## src/rtl/dmem_arb_pkg.sv

```systemverilog
// Shared definitions for the data-memory arbiter.
//   state_t      : arbiter sequencing states
//   DMEM_DEPTH   : number of 32-bit words in the data memory
//   DMEM_DATA_W  : data width of the memory
//   DMEM_ADDR_W  : address width of the memory (Dir)
//   P0 / P1      : requester port identifiers
package dmem_arb_pkg;

    localparam int DMEM_DEPTH  = 128;
    localparam int DMEM_DATA_W = 32;
    localparam int DMEM_ADDR_W = 32;

    localparam logic P0 = 1'b0;
    localparam logic P1 = 1'b1;

    typedef enum logic [1:0] {
        IDLE   = 2'd0,
        ACCESS = 2'd1,
        DONE   = 2'd2
    } state_t;

endpackage

```

## src/rtl/rr_pick2.sv

```systemverilog
// Combinational two-way round-robin selector.
//   req[1:0]   : request lines, bit n = port n
//   last_grant : port that completed the previous access
//   gnt_valid  : at least one request is pending
//   gnt_id     : chosen port (only meaningful when gnt_valid)
// On a tie the port that did not win last time is chosen.
module rr_pick2
    import dmem_arb_pkg::*;
(
    input  logic [1:0] req,
    input  logic       last_grant,
    output logic       gnt_valid,
    output logic       gnt_id
);

    always_comb begin
        gnt_valid = |req;
        gnt_id    = P0;
        case (req)
            2'b01:   gnt_id = P0;
            2'b10:   gnt_id = P1;
            2'b11:   gnt_id = ~last_grant;
            default: gnt_id = P0;
        endcase
    end

endmodule

```

## src/rtl/dmem_arbiter.sv

```systemverilog
// Two-port arbiter/sequencer in front of the single-port data memory.
// Each granted access runs IDLE -> ACCESS -> DONE: the request is latched at
// the grant edge, the memory strobe is a registered single-cycle level in
// ACCESS, and the requester sees a one-cycle ack (with err/rdata) in DONE.
//   clk, rst_n                  : clock, asynchronous active-low reset
//   rN_req/we/addr/wdata        : port N request (held until rN_ack)
//   rN_ack/err/rdata            : port N completion pulse, range error, read data
//   MemWrite/MemRead/Din/Dir    : registered memory controls
//   Dout                        : combinational memory read data
//   busy                        : an access is in progress
//   owner                       : port currently or last granted
module dmem_arbiter
    import dmem_arb_pkg::*;
#(
    parameter int DATA_W = DMEM_DATA_W,
    parameter int ADDR_W = DMEM_ADDR_W,
    parameter int DEPTH  = DMEM_DEPTH
) (
    input  logic              clk,
    input  logic              rst_n,
    input  logic              r0_req,
    input  logic              r0_we,
    input  logic [ADDR_W-1:0] r0_addr,
    input  logic [DATA_W-1:0] r0_wdata,
    output logic              r0_ack,
    output logic              r0_err,
    output logic [DATA_W-1:0] r0_rdata,
    input  logic              r1_req,
    input  logic              r1_we,
    input  logic [ADDR_W-1:0] r1_addr,
    input  logic [DATA_W-1:0] r1_wdata,
    output logic              r1_ack,
    output logic              r1_err,
    output logic [DATA_W-1:0] r1_rdata,
    output logic              MemWrite,
    output logic              MemRead,
    output logic [DATA_W-1:0] Din,
    output logic [ADDR_W-1:0] Dir,
    input  logic [DATA_W-1:0] Dout,
    output logic              busy,
    output logic              owner
);

    localparam logic [ADDR_W-1:0] DEPTH_A = ADDR_W'(DEPTH);

    state_t state_reg, state_next;

    logic last_grant_reg;
    logic id_reg;
    logic we_reg;
    logic err_reg;

    logic gnt_valid;
    logic gnt_id;

    logic [1:0]        req_vec;
    logic [1:0]        we_vec;
    logic [ADDR_W-1:0] addr_vec  [2];
    logic [DATA_W-1:0] wdata_vec [2];

    logic              sel_we;
    logic [ADDR_W-1:0] sel_addr;
    logic [DATA_W-1:0] sel_wdata;
    logic              sel_in_range;

    logic [DATA_W-1:0] rdata_capture;

    logic [1:0]        ack_vec;
    logic [1:0]        err_vec;
    logic [DATA_W-1:0] rdata_vec [2];

    assign req_vec      = {r1_req, r0_req};
    assign we_vec       = {r1_we, r0_we};
    assign addr_vec[0]  = r0_addr;
    assign addr_vec[1]  = r1_addr;
    assign wdata_vec[0] = r0_wdata;
    assign wdata_vec[1] = r1_wdata;

    rr_pick2 u_pick (
        .req        (req_vec),
        .last_grant (last_grant_reg),
        .gnt_valid  (gnt_valid),
        .gnt_id     (gnt_id)
    );

    always_comb begin
        sel_we       = we_vec[gnt_id];
        sel_addr     = addr_vec[gnt_id];
        sel_wdata    = wdata_vec[gnt_id];
        sel_in_range = (sel_addr < DEPTH_A);
    end

    // Writes and out-of-range accesses return zero read data.
    assign rdata_capture = (we_reg || err_reg) ? '0 : Dout;

    always_comb begin
        state_next = state_reg;
        case (state_reg)
            IDLE:    if (gnt_valid) state_next = ACCESS;
            ACCESS:  state_next = DONE;
            DONE:    state_next = IDLE;
            default: state_next = IDLE;
        endcase
    end

    always_ff @(posedge clk or negedge rst_n) begin
        if (!rst_n) begin
            state_reg <= IDLE;
        end else begin
            state_reg <= state_next;
        end
    end

    // Grant latch and memory drive. Strobes are only raised at the grant
    // edge, so they are high for exactly the ACCESS cycle.
    always_ff @(posedge clk or negedge rst_n) begin
        if (!rst_n) begin
            last_grant_reg <= P1;
            id_reg         <= P0;
            we_reg         <= 1'b0;
            err_reg        <= 1'b0;
            MemWrite       <= 1'b0;
            MemRead        <= 1'b0;
            Din            <= '0;
            Dir            <= '0;
            owner          <= P0;
        end else begin
            case (state_reg)
                IDLE: begin
                    if (gnt_valid) begin
                        id_reg   <= gnt_id;
                        we_reg   <= sel_we;
                        err_reg  <= ~sel_in_range;
                        Dir      <= sel_addr;
                        Din      <= sel_wdata;
                        MemWrite <= sel_we & sel_in_range;
                        MemRead  <= ~sel_we & sel_in_range;
                        owner    <= gnt_id;
                    end
                end
                ACCESS: begin
                    MemWrite <= 1'b0;
                    MemRead  <= 1'b0;
                end
                DONE: begin
                    last_grant_reg <= id_reg;
                end
                default: begin
                    MemWrite <= 1'b0;
                    MemRead  <= 1'b0;
                end
            endcase
        end
    end

    // Per-port completion registers: loaded at the end of ACCESS for the
    // granted port, so ack/err are high only during DONE.
    for (genvar gi = 0; gi < 2; gi++) begin : g_port
        logic              ack_reg;
        logic              err_q_reg;
        logic [DATA_W-1:0] rdata_reg;

        always_ff @(posedge clk or negedge rst_n) begin
            if (!rst_n) begin
                ack_reg   <= 1'b0;
                err_q_reg <= 1'b0;
                rdata_reg <= '0;
            end else if (state_reg == ACCESS && id_reg == 1'(gi)) begin
                ack_reg   <= 1'b1;
                err_q_reg <= err_reg;
                rdata_reg <= rdata_capture;
            end else begin
                ack_reg   <= 1'b0;
                err_q_reg <= 1'b0;
            end
        end

        assign ack_vec[gi]   = ack_reg;
        assign err_vec[gi]   = err_q_reg;
        assign rdata_vec[gi] = rdata_reg;
    end

    assign r0_ack   = ack_vec[0];
    assign r0_err   = err_vec[0];
    assign r0_rdata = rdata_vec[0];
    assign r1_ack   = ack_vec[1];
    assign r1_err   = err_vec[1];
    assign r1_rdata = rdata_vec[1];

    assign busy = (state_reg != IDLE);

endmodule

```

## config.mk

```make
export PLATFORM = ihp-sg13g2
export DESIGN_NAME = dmem_arbiter
export DESIGN_NICKNAME = d
export VERILOG_FILES = /design/src/rtl/dmem_arb_pkg.sv /design/src/rtl/rr_pick2.sv /design/src/rtl/dmem_arbiter.sv
export SDC_FILE = /design/constraint.sdc
export NUM_CORES = 1
export LEC_CHECK = 0
export BUFFER_PORTS_ARGS = -buffer_cell sg13g2_buf_2
export CORE_AREA = 20 20 208 211
export CTS_CLUSTER_DIAMETER = 60
export CTS_CLUSTER_SIZE = 6
export DETAILED_ROUTE_END_ITERATION = 10
export DIE_AREA = 0 0 228 231
export SYNTH_ARGS = -nofsm -noshare
export SYNTH_HDL_FRONTEND = slang
export SYNTH_HIERARCHICAL = 1
export SYNTH_SLANG_ARGS = --single-unit
```

## constraint.sdc

```tcl
create_clock -name clk -period 1.3 [get_ports clk]
set_input_delay 0.195 -clock clk [delete_from_list [all_inputs] [get_ports clk]]
set_output_delay 0.195 -clock clk [all_outputs]
set_load 0.005 [all_outputs]
```

==> reports/metrics.json, run 1 <==
{
  "outcome": "complete, but fails checks",
  "violations": "max-fanout violations",
  "routability_congestion_estimate": 0.633,
  "post_drt_via_cell_ratio": 5.39,
  "postSynth.topFlopCell": "dfrbpq_1",
  "max_cap_violations": 0,
  "clock_sink_count": 140,
  "power.share.switching_pct": 22.9,
  "hold_class": "in -> reg",
  "synth.net_count": 824,
  "yosysTopAreaCell": "dfrbpq_1",
  "route.detailed.drc": 0,
  "grt.overflow.total": 0,
  "cp-start-kind": "flop",
  "number_of_max_fanout_violations_in_the_final_report": 1,
  "endpoint_kind": "flop",
  "synth.area.top_cells": "dfrbpq_1 60%, a21oi_1 10%, nand2_1 6.5%, o21ai_1 5.3%, and2_1 5.0%",
  "avgRoutedWirePerCell_um": 28.6,
  "numCtsBuffers": 49,
  "synthesis.area_sq_um": 11400,
  "postLayoutCoreUtil_pct": 47.8,
  "crit_path_max_fanout": 8,
  "initial_core_util_pct": 32.9,
  "place.port_buffers": 301,
  "share_of_synthesized_area_occupied_by_flip_flops_and_latches_pct": 59.9,
  "largest_net_degree_at_the_start_of_global_routing": 17,
  "hold_violations": 0,
  "grt_first_pass_wirelength_um": 46200,
  "detail_route.wirelength.metal2_um": 14900,
  "placed_wire_length_estimate_after_detailed_placement_um": 26000,
  "placedCellCount": 1032,
  "synth_largest_type_area_fraction_pct": 59.9,
  "vias_in_the_first_global_route": 6392,
  "grt_antenna_before_repair": 0,
  "p_leak_uw": 1.26,
  "nFillCells": 2034,
  "synth_warnings": 4,
  "crit_type": "reg -> reg",
  "clkTransAtPathRegs_ns": 0.03,
  "timing.final.crit_period_ns": 1.22,
  "max-clock-path-buffers": 3,
  "tightest_slew_ns": 0.276,
  "netlist-cell-type-count": 25,
  "area.growth.synth_to_final_pct": 45.3,
  "netsw_uw": 3810,
  "floorplan.die.height_um": 231,
  "floorplan.die.width_um": 228,
  "power.share.clock_pct": 31.6,
  "final_design_area_no_fill_sq_um": 16600,
  "finish.net_count": 1264,
  "drt_wl_total_um": 31700,
  "pwr-share-comb_pct": 21.1,
  "cts-htree-levels": 5,
  "total_area_of_multi_input_combinational_cells_sq_um": 4010,
  "post_synth_inst_count": 658,
  "vdd_drop_max_v": 0.0105,
  "grtUsageTotal_pct": 7.81,
  "sum_of_internal_switching_and_leakage_power_uw": 16600,
  "floorplan.die_area_sq_um": 52700,
  "post_route_cells_drive_above_1_share_pct": 36.4,
  "worst_clock_skew_ns": 0.00854,
  "dr_total_vias": 5968,
  "worst_ep_arrival_time_ns": 1.46,
  "cell_row_count": 49,
  "p_seq_share_pct": 47.3,
  "post_dp_cell_area_sq_um": 14800,
  "final-setup-viol-count": 0,
  "clock_latency_at_the_later_pin_of_the_worst_skew_pair_ns": 0.37,
  "worst_rel_slew_slack_pct": 89.0,
  "finalCritPeriodShare_pct": 93.6,
  "cp.required_ns": 1.55,
  "setup_total_negative_slack_ns": 0,
  "ctsRootBufferMaster": "buf_8",
  "diodes": 0,
  "initialDrtViolationCount": 198,
  "drt_pass1_iterations": 4,
  "layout.area.seq_sq_um": 6860,
  "tapcell.inserted": 0,
  "routed_wl_metal4_um": 328,
  "timing.final.max_slew_violations": 0,
  "floorplan.io_pins": 302,
  "avgSynthCellArea_sq_um": 17.4,
  "stdcell_count": 1108,
  "power-per-cell-area_nw_per_um2": 999,
  "core_area_sq_um": 34800,
  "drtAntennaViolNets": 0,
  "routed-wl-metal3_um": 16500,
  "intPower_uw": 12800,
  "maxClockFrequency_ghz": 0.822,
  "ys_seq_elements": 140,
  "tritoncts_clock_tree": "done"
}
==> power by group through the flow <==
| stage | Clock (uW) | Combinational (uW) | Sequential [uW] |
|---|---|---|---|
| 6_report | 5240 | 3510 | 7860 |
| 3_3_place_gp | 0 | 3440 | 7920 |
| 5_1_grt | 5500 | 3900 | 7970 |
| 4_1_cts | 5300 | 3540 | 7890 |
| 2_1_floorplan | 0 | 1650 | 7840 |
| 3_5_place_dp | 0 | 3530 | 7900 |
==> area by class of cell <==
cell class	count	share of cell area [%]
multi-input cells	462	24.1
repair buffers	436	24.9
inverters	9	0.306
clock inverters	12	0.393
flip-flops and latches	140	41.3
clock buffers	49	9.05
==> Yosys cell counts, types with 7 or more instances <==
cell,n
buf_8,7
dfrbpq_1,140
inv_1,8
nor4_1,8
o21ai_1,67
nand2_1,102
buf_4,9
a21oi_1,131
buf_1,18
nor2_1,69
buf_2,13
and2_1,63
==> path summary, 6_finish.rpt <==
| path | start | endpoint | slack, ns | cells after the start |
|---|---|---|---|---|
| min in group asynchronous | rst_n | Din[19] | 0.21 | 2 |
| min reg2reg | r0_rdata[7] | r0_rdata[7] | 0.28 | 2 |
| max | last_grant_reg | Din[13] | 0.08 | 9 |
| min | Dout[29] | r0_rdata[29] | 0.02 | 3 |
| max reg2reg | last_grant_reg | Din[13] | 0.08 | 9 |
| max in group asynchronous | rst_n | r0_rdata[31] | 0.69 | 3 |
==> cells in the final DEF, fill, tap and decap left out, types with 15 or more instances in the layout <==
master and n:
a21oi_1 131, and2_1 63, buf_1 75, buf_16 16, buf_2 327, buf_8 44
dfrbpq_1 140, dlygate4sd3_1 15, inv_1 20, nand2_1 102, nor2_1 69, o21ai_1 67
==> through the flow <==
stage,hold WS (ns),worst slack (ns)
2_1_floorplan,0.263,0.235
3_3_place_gp,0.270,0.0645
3_5_place_dp,0.276,-0.0464
4_1_cts,0.000411,0.0748
5_1_grt,0.00232,-0.00905
6_report,0.0153,0.0837
==> critical path, cell delays in order (launching register included) <==
cell and delay (ns):
dfrbpq_1 0.18, inv_1 0.05, a21oi_1 0.13, buf_8 0.12, inv_2 0.05, buf_2 0.12, buf_8 0.10, buf_1 0.14
a21oi_1 0.12, a21oi_1 0.08
==> logic make-up after synthesis <==
kind of cell    synth area share, %
flops                          59.9
compound gates                 15.9
buf+inv                        5.20
mux                           0.476
simple gates                   18.5
==> per-layer routing <==
| layer | vias to the layer above | GRT usage (%) | part of all wire, % |
|---|---|---|---|
| Metal1 | 3209 | - | - |
| Metal3 | 68 | 14.7 | 52 |
| Metal5 | - | 0 | 0 |
| Metal4 | 0 | 0 | 1.0 |
| Metal2 | 2691 | 16.6 | 47 |
==> repair_timing <==
action	CTS	global route
gates resized for setup	0	3
hold buffers	15	0
setup endpoints to repair	0	3
endpoints found under the hold margin	23	0
setup buffers	0	0
Power figures use the tool's default switching activity.
==> inputs of run 2 (changes only) <==
- ABC_AREA: unset -> 1
- CAP_MARGIN: unset -> 5
- CORE_AREA: 20 20 208 211 -> 20 20 212 215
- DIE_AREA: 0 0 228 231 -> 0 0 232 235
==> reports/metrics.json, run 2 <==
{
  "outcome": "complete, but fails checks",
  "violations": "max-fanout violations",
  "drtAntennaViolNets": {"value": 0, "change": "unchanged"},
  "rsz0062_at_grt": "yes",
  "post_drt_via_cell_ratio": {"value": 5.20, "change": "-3.4%"},
  "max-clock-path-buffers": {"value": 3, "change": "unchanged"},
  "vias_in_the_first_global_route": {"value": 6637, "change": "+3.8%"},
  "worst_r2r_path_depth": {"value": 11, "change": "+2"},
  "commonest_cells_in_the_synthesized_netlist": "170 x a21oi_1, 140 x dfrbpq_1, 89 x inv_1, 75 x nand2_1, 62 x o21ai_1",
  "endpoint_kind": "flop",
  "floorplan.die_area": {"value": 54500, "unit": "sq um", "change": "+3.5%"},
  "crit_path_max_fanout": {"value": 8, "change": "unchanged"},
  "power-per-cell-area": {"value": 1130, "unit": "nW/um^2", "change": "+13%"},
  "maxClockFrequency": {"value": 0.790, "unit": "GHz", "change": "-3.9%"},
  "finalCritPeriodShare": {"value": 97.3, "unit": "%", "change": "+3.8 points"},
  "highest_layer": "Metal4",
  "cts-htree-levels": {"value": 5, "change": "unchanged"},
  "tightest_slew": {"value": 0.241, "unit": "ns", "change": "-0.0350 ns"},
  "timing.critical_path.cells": "inv_4 > a21oi_2 > buf_8 > buf_16 > o21ai_1 > nand2_2 > nor2_2 > nand3_1 > nor2_2 > buf_1 > a21oi_2",
  "hold_class": "in -> reg",
  "hold_end": "r0_rdata[21]",
  "layout.cells.most_common_list": "321 x buf_2, 169 x a21oi_1, 139 x dfrbpq_1",
  "numCtsBuffers": {"value": 49, "change": "unchanged"},
  "detail_route.wirelength.metal2": {"value": 15800, "unit": "um", "change": "+5.7%"},
  "place.port_buffers": {"value": 301, "change": "unchanged"},
  "worst_ep_arrival_time": {"value": 1.51, "unit": "ns", "change": "+0.05 ns"},
  "avgSynthCellArea": {"value": 16.5, "unit": "sq um", "change": "-4.9%"},
  "slowest_delay": {"value": 0.19, "unit": "ns", "change": "about the same"},
  "post_synth_inst_count": {"value": 721, "change": "+9.6%"},
  "initial_core_util": {"value": 32.9, "unit": "%", "change": "about the same"},
  "worst_r2r_start": "last_grant_reg",
  "floorplan.die.width": {"value": 232, "unit": "um", "change": "+1.8%"},
  "dr_total_vias": {"value": 6251, "change": "+4.7%"},
  "placedCellCount": {"value": 1112, "change": "+7.8%"},
  "netlist-cell-type-count": {"value": 21, "change": "-16%"},
  "routability_congestion_estimate": {"value": 0.618, "change": "-2.3%"},
  "grt.overflow.total": {"value": 0, "change": "unchanged"},
  "synth.net_count": {"value": 887, "change": "+7.6%"},
  "nFillCells": {"value": 2110, "change": "+3.7%"},
  "share_of_synthesized_area_occupied_by_flip_flops_and_latches": {"value": 57.5, "unit": "%", "change": "-2.4 points"},
  "tapcell.inserted": {"value": 0, "change": "unchanged"},
  "area.growth.synth_to_final_pct": 48.8,
  "placed_wire_length_estimate_after_detailed_placement": {"value": 25800, "unit": "um", "change": "-0.67%"},
  "finish.net_count": {"value": 1358, "change": "+7.4%"},
  "ys_seq_elements": {"value": 140, "change": "unchanged"},
  "drt_pass1_iterations": {"value": 4, "change": "unchanged"},
  "worst_hold_start": "Dout[21]",
  "initialDrtViolationCount": {"value": 212, "change": "+7.1%"},
  "floorplan.die.height": {"value": 235, "unit": "um", "change": "+1.7%"},
  "final-setup-viol-count": {"value": 0, "change": "unchanged"},
  "yosysTopAreaCell": "dfrbpq_1",
  "drt_wl_total": {"value": 31900, "unit": "um", "change": "+0.60%"},
  "dp_worst_setup_slack": {"value": -0.0989, "unit": "ns", "change": "-0.0525 ns"},
  "critical_path.reg2reg.endpoint": "err_reg",
  "slowest_stage": "dfrbpq_2",
  "synth_warnings": {"value": 4, "change": "unchanged"},
  "route.detailed.drc": {"value": 0, "change": "unchanged"},
  "diodes": {"value": 0, "change": "unchanged"},
  "tritoncts_clock_tree": "done",
  "synth.most_common_cell": "a21oi_1",
  "sum_of_internal_switching_and_leakage_power": {"value": 20100, "unit": "uW", "change": "+21%"},
  "clkTransAtPathRegs": {"value": 0.03, "unit": "ns", "change": "about the same"},
  "largest_net_degree_at_the_start_of_global_routing": {"value": 17, "change": "unchanged"},
  "postLayoutCoreUtil": {"value": 49.0, "unit": "%", "change": "+1.2 points"},
  "timing.final.crit_period": {"value": 1.27, "unit": "ns", "change": "+0.0491 ns"},
  "synthesis.area": {"value": 11900, "unit": "sq um", "change": "+4.2%"},
  "grt_antenna_before_repair": {"value": 0, "change": "unchanged"},
  "cp-start-kind": "flop",
  "routed-wl-metal3": {"value": 15800, "unit": "um", "change": "-3.9%"},
  "timing.reg2reg.setup_slack": {"value": 0.03, "unit": "ns", "change": "-0.05 ns"},
  "worst_rel_slew_slack": {"value": 90.4, "unit": "%", "change": "+1.4 points"},
  "synth.area.top_cells": "dfrbpq_1 58%, a21oi_1 13%, o21ai_1 4.7%, nand2_1 4.6%, inv_1 4.1%",
  "cell_row_count": {"value": 50, "change": "+2.0%"},
  "worst_clock_skew": {"value": 0.00593, "unit": "ns", "change": "-0.00261 ns"},
  "timing.final.ws_setup": {"value": 0.0346, "unit": "ns", "change": "-0.0491 ns"},
  "avgRoutedWirePerCell": {"value": 26.6, "unit": "um", "change": "-7.3%"},
  "ctsRootBufferMaster": "buf_8",
  "final_design_area_no_fill": {"value": 17700, "unit": "sq um", "change": "+6.7%"},
  "stdcell_count": {"value": 1202, "change": "+8.5%"},
  "timing.final.max_slew_violations": {"value": 0, "change": "unchanged"},
  "core_area": {"value": 36200, "unit": "sq um", "change": "+4.1%"},
  "clock_latency_at_the_later_pin_of_the_worst_skew_pair": {"value": 0.36, "unit": "ns", "change": "about the same"},
  "final_common_cell": "buf_2",
  "p_leak": {"value": 1.30, "unit": "uW", "change": "+3.2%"},
  "cp.required": {"value": 1.54, "unit": "ns", "change": "about the same"},
  "hold_violations": {"value": 0, "change": "unchanged"},
  "grt_first_pass_wirelength": {"value": 47600, "unit": "um", "change": "+2.9%"},
  "clock_sink_count": {"value": 140, "change": "unchanged"},
  "grtUsageTotal": {"value": 7.67, "unit": "%", "change": "-0.14 points"},
  "synth_largest_type_area_fraction": {"value": 57.5, "unit": "%", "change": "-2.4 points"},
  "floorplan.io_pins": {"value": 302, "change": "unchanged"},
  "crit_type": "reg -> reg",
  "number_of_max_fanout_violations_in_the_final_report": {"value": 1, "change": "unchanged"},
  "max_cap_violations": {"value": 0, "change": "unchanged"},
  "routed_wl_metal4": {"value": 296, "unit": "um", "change": "-9.8%"},
  "post_dp_cell_area": {"value": 15600, "unit": "sq um", "change": "+5.4%"},
  "holdPathStages": {"value": 3, "change": "unchanged"},
  "vdd_drop_max": {"value": 0.0198, "unit": "V", "change": "+89%"},
  "postSynth.topFlopCell": "dfrbpq_1",
  "post_route_cells_drive_above_1_share": {"value": 37.3, "unit": "%", "change": "+0.90 points"}
}
[run 2: final cells by class]
class / instances / area [sq um] / share of cell area (%)
Sequential cell: 140 / 6860 / 38.7
Timing Repair Buffer: 468 / 4780 / 26.9
Multi-Input combinational cell: 441 / 3990 / 22.5
Clock buffer: 49 / 1500 / 8.48
Inverter: 92 / 543 / 3.06
Clock inverter: 12 / 65.3 / 0.368
[run 2: worst max path at each step]
stage / start / cells after the start / end / slack, ns
detailed placement: r0_req / 12 / Dir[1] / -0.1
global route: last_grant_reg / 12 / MemWrite / -0.07
floorplan: last_grant_reg / 12 / MemRead / 0.19
finish: last_grant_reg / 11 / err_reg / 0.03
global placement: r1_req / 14 / MemRead / 0.01
CTS: last_grant_reg / 14 / MemWrite / 0.0003
[run 2: worst max-delay path: cells and delay by family (launching register included)]
family / cells / cell delay, ns
AOI/OAI and AO/OA: 3 / 0.26
DFF: 1 / 0.19
and+or+nand+nor: 4 / 0.37
buffers and inverters: 4 / 0.31
[run 2: what timing repair did]
action                                  4_1_cts  5_1_grt
endpoints found under the setup margin        7       10
pin swaps                                     7       20
setup buffers                                 1        8
hold buffers                                 20        1
gates resized for setup                       5       35
endpoints found under the hold margin        28        2
[run 2: cells by family after synthesis]
family,after synthesis,share of synthesized area (%)
AO/OA/AOI/OAI,233,17.8
buffers and inverters,140,9.80
flip-flops,140,57.5
multiplexers,13,1.98
AND/OR/NAND/NOR,195,12.9
[run 2: stage by stage]
step	hold slack [ns]	setup TNS, ns
floorplan	0.265	0
global placement	0.274	0
detailed placement	0.277	-0.483
CTS	0.0000112	0
global route	0.00213	-0.165
finish	0.0276	0
[run 2: report_power, final]
part,switching (uW),total (uW),internal (uW)
logic,2660,5480,2820
clock network,1560,5230,3670
registers,687,9400,8710
[run 2: layer usage]
metal,track usage [%],vias up
Metal5,0,-
Metal4,0.0484,0
Metal3,13.8,58
Metal2,17.2,2796
Metal1,-,3397
==> inputs of run 3 (changes only) <==
- clock period: 1.3 -> 1.1 ns (I/O delays scaled with it)
==> reports/metrics.json, run 3 (synthesis gave the netlist of run 2 again) <==
{
  "layout.cells.most_common_list": "333 x buf_2, 170 x a21oi_1, 139 x dfrbpq_1",
  "route.detailed.drc": {"value": 0, "change": "unchanged"},
  "diodes": {"value": 0, "change": "unchanged"},
  "timing.critical_path.cells": "inv_2 > a21oi_2 > buf_8 > buf_16 > nand2_1 > nand2_1 > nand2_1 > nor2_2 > nand3_1 > nor2_2 > nand3_1 > nand2_1",
  "routability_congestion_estimate": {"value": 0.618, "change": "about the same"},
  "violations": "max-fanout violations, negative setup slack",
  "max-clock-path-buffers": {"value": 3, "change": "unchanged"},
  "place.port_buffers": {"value": 301, "change": "unchanged"},
  "path_common_cell": "nand2_1",
  "floorplan.io_pins": {"value": 302, "change": "unchanged"},
  "core_area": {"value": 36200, "unit": "sq um", "change": "unchanged"},
  "endpoint_kind": "flop",
  "critPathLaunch": "last_grant_reg",
  "tapcell.inserted": {"value": 0, "change": "unchanged"},
  "slowest_delay": {"value": 0.19, "unit": "ns", "change": "about the same"},
  "final_common_cell": "buf_2",
  "finalCritPeriodShare": {"value": 111, "unit": "%", "change": "+13 points"},
  "worstPathBufferInverterCount": {"value": 3, "change": "-1"},
  "grtUsageTotal": {"value": 7.92, "unit": "%", "change": "+0.25 points"},
  "hold_class": "in -> reg",
  "floorplan.die_area": {"value": 54500, "unit": "sq um", "change": "unchanged"},
  "cp.required": {"value": 1.34, "unit": "ns", "change": "-0.20 ns"},
  "timing.final.crit_period": {"value": 1.22, "unit": "ns", "change": "-0.0469 ns"},
  "outcome": "complete, but fails checks",
  "crit_type": "reg -> reg",
  "post_dp_cell_area": {"value": 15500, "unit": "sq um", "change": "-0.59%"},
  "dp_worst_setup_slack": {"value": -0.195, "unit": "ns", "change": "-0.0963 ns"},
  "drt_pass1_iterations": {"value": 4, "change": "unchanged"},
  "grt_first_pass_wirelength": {"value": 49200, "unit": "um", "change": "+3.4%"},
  "floorplan.die.height": {"value": 235, "unit": "um", "change": "unchanged"},
  "area.growth.synth_to_final_pct": 53.2,
  "holdPathStages": {"value": 3, "change": "unchanged"},
  "post_route_cells_drive_above_1_share": {"value": 36.5, "unit": "%", "change": "-0.75 points"},
  "final-setup-viol-count": {"value": 6, "change": "+6"},
  "timing.final.ws_setup": {"value": -0.119, "unit": "ns", "change": "-0.153 ns"},
  "worst_rel_slew_slack": {"value": 91.1, "unit": "%", "change": "+0.69 points"},
  "maxClockFrequency": {"value": 0.821, "unit": "GHz", "change": "+3.9%"},
  "cell_row_count": {"value": 50, "change": "unchanged"},
  "sum_of_internal_switching_and_leakage_power": {"value": 24000, "unit": "uW", "change": "+19%"},
  "initial_core_util": {"value": 32.9, "unit": "%", "change": "unchanged"},
  "grt.overflow.total": {"value": 0, "change": "unchanged"},
  "ctsRootBufferMaster": "buf_8",
  "avgRoutedWirePerCell": {"value": 26.7, "unit": "um", "change": "+0.62%"},
  "vdd_drop_max": {"value": 0.0206, "unit": "V", "change": "+3.9%"},
  "post_drt_via_cell_ratio": {"value": 5.22, "change": "+0.40%"},
  "hold_violations": {"value": 0, "change": "unchanged"},
  "timing.reg2reg.setup_slack": {"value": -0.12, "unit": "ns", "change": "-0.15 ns"},
  "cts-htree-levels": {"value": 5, "change": "unchanged"},
  "vias_in_the_first_global_route": {"value": 6875, "change": "+3.6%"},
  "largest_net_degree_at_the_start_of_global_routing": {"value": 17, "change": "unchanged"},
  "clkTransAtPathRegs": {"value": 0.03, "unit": "ns", "change": "about the same"},
  "timing.final.max_slew_violations": {"value": 0, "change": "unchanged"},
  "tightest_slew": {"value": 0.224, "unit": "ns", "change": "-0.0174 ns"},
  "critical_path_depth_in_cells": {"value": 12, "change": "+1"},
  "cp-start-kind": "flop",
  "clock_latency_at_the_later_pin_of_the_worst_skew_pair": {"value": 0.37, "unit": "ns", "change": "about the same"},
  "placed_wire_length_estimate_after_detailed_placement": {"value": 26000, "unit": "um", "change": "+0.78%"},
  "final_design_area_no_fill": {"value": 18300, "unit": "sq um", "change": "+3.0%"},
  "drtAntennaViolNets": {"value": 0, "change": "unchanged"},
  "p_leak": {"value": 1.28, "unit": "uW", "change": "-1.7%"},
  "max_cap_violations": {"value": 0, "change": "unchanged"},
  "rsz0062_at_grt": "yes",
  "drt_wl_total": {"value": 32700, "unit": "um", "change": "+2.5%"},
  "critical_path.reg2reg.endpoint": "MemWrite",
  "clock_sink_count": {"value": 140, "change": "unchanged"},
  "power-per-cell-area": {"value": 1310, "unit": "nW/um^2", "change": "+16%"},
  "worst_r2r_path_depth": {"value": 12, "change": "+1"},
  "floorplan.die.width": {"value": 232, "unit": "um", "change": "unchanged"},
  "worst_r2r_start": "last_grant_reg",
  "tritoncts_clock_tree": "done",
  "worst_ep_arrival_time": {"value": 1.46, "unit": "ns", "change": "-0.05 ns"},
  "slowest_stage": "dfrbpq_2",
  "crit_path_max_fanout": {"value": 8, "change": "unchanged"},
  "initialDrtViolationCount": {"value": 250, "change": "+18%"},
  "numCtsBuffers": {"value": 49, "change": "unchanged"},
  "worst_clock_skew": {"value": 0.0140, "unit": "ns", "change": "+0.00802 ns"},
  "finish.net_count": {"value": 1380, "change": "+1.6%"},
  "grt_antenna_before_repair": {"value": 0, "change": "unchanged"},
  "number_of_max_fanout_violations_in_the_final_report": {"value": 1, "change": "unchanged"},
  "capture_point_of_the_critical_path": "MemWrite",
  "dr_total_vias": {"value": 6391, "change": "+2.2%"},
  "cp_top_family": "simple AND/OR/NAND/NOR gates"
}
==> run 3: cell types whose count changed in the layout (fill, tap and decap cells not counted), sizes merged <==
cell         delta
buf             +9
dlygate4sd3    +13
==> run 3: report_power, final <==
part	total [uW]	internal, uW	switching [uW]
clock	6200	4340	1860
combinational	6690	3460	3230
sequential	11100	10300	788
total	24000	18100	5870
==> run 3: worst min path at each step <==
stage	slack [ns]	end	startpoint
floorplan	0.26	Din[0]	rst_n
global placement	0.28	r1_rdata[12]	r1_rdata[12]
detailed placement	0.28	r0_rdata[18]	r0_rdata[18]
CTS	0.006	Din[19]	r1_wdata[19]
global route	0.007	Din[6]	r1_wdata[6]
finish	0.03	Din[12]	r1_wdata[12]
==> run 3: layout make-up <==
type                    instances  area [sq um]
inverters                      92           539
clock buffers                  49          1500
clock inverters                12          65.3
flip-flops and latches        140          6860
multi-input cells             441          3940
repair buffers                490          5350
fillers                      2077         17900
==> run 3: stage by stage <==
step	hold WS, ns	std cells	util (%)	TNS, ns
finish	0.0312	1224	50.5	-0.315
CTS	0.00573	1220	50.0	-0.703
detailed placement	0.278	1117	42.8	-3.23
floorplan	0.262	721	-	0
global route	0.00662	1224	50.5	-2.73
global placement	0.275	1116	42.8	-2.90
==> run 3: metal layers <==
layer	track usage, %	vias to the layer above	wire (um)
Metal1	-	3437	-
Metal2	18.7	2890	16600
Metal3	13.5	64	15700
Metal4	0	0	447
Metal5	0	-	0
==> run 3: repair_timing <==
item / CTS / global route
hold endpoints to repair: 62 / 0
gates resized for setup: 41 / 18
hold buffers: 34 / 0
setup buffers: 8 / 4
setup endpoints to repair: 32 / 45
pin swaps: 39 / 21
==> run 3: tightest hold or removal path: stages <==
cell and delay, ns:
buf_2 0.06, o21ai_1 0.08, a21oi_1 0.05
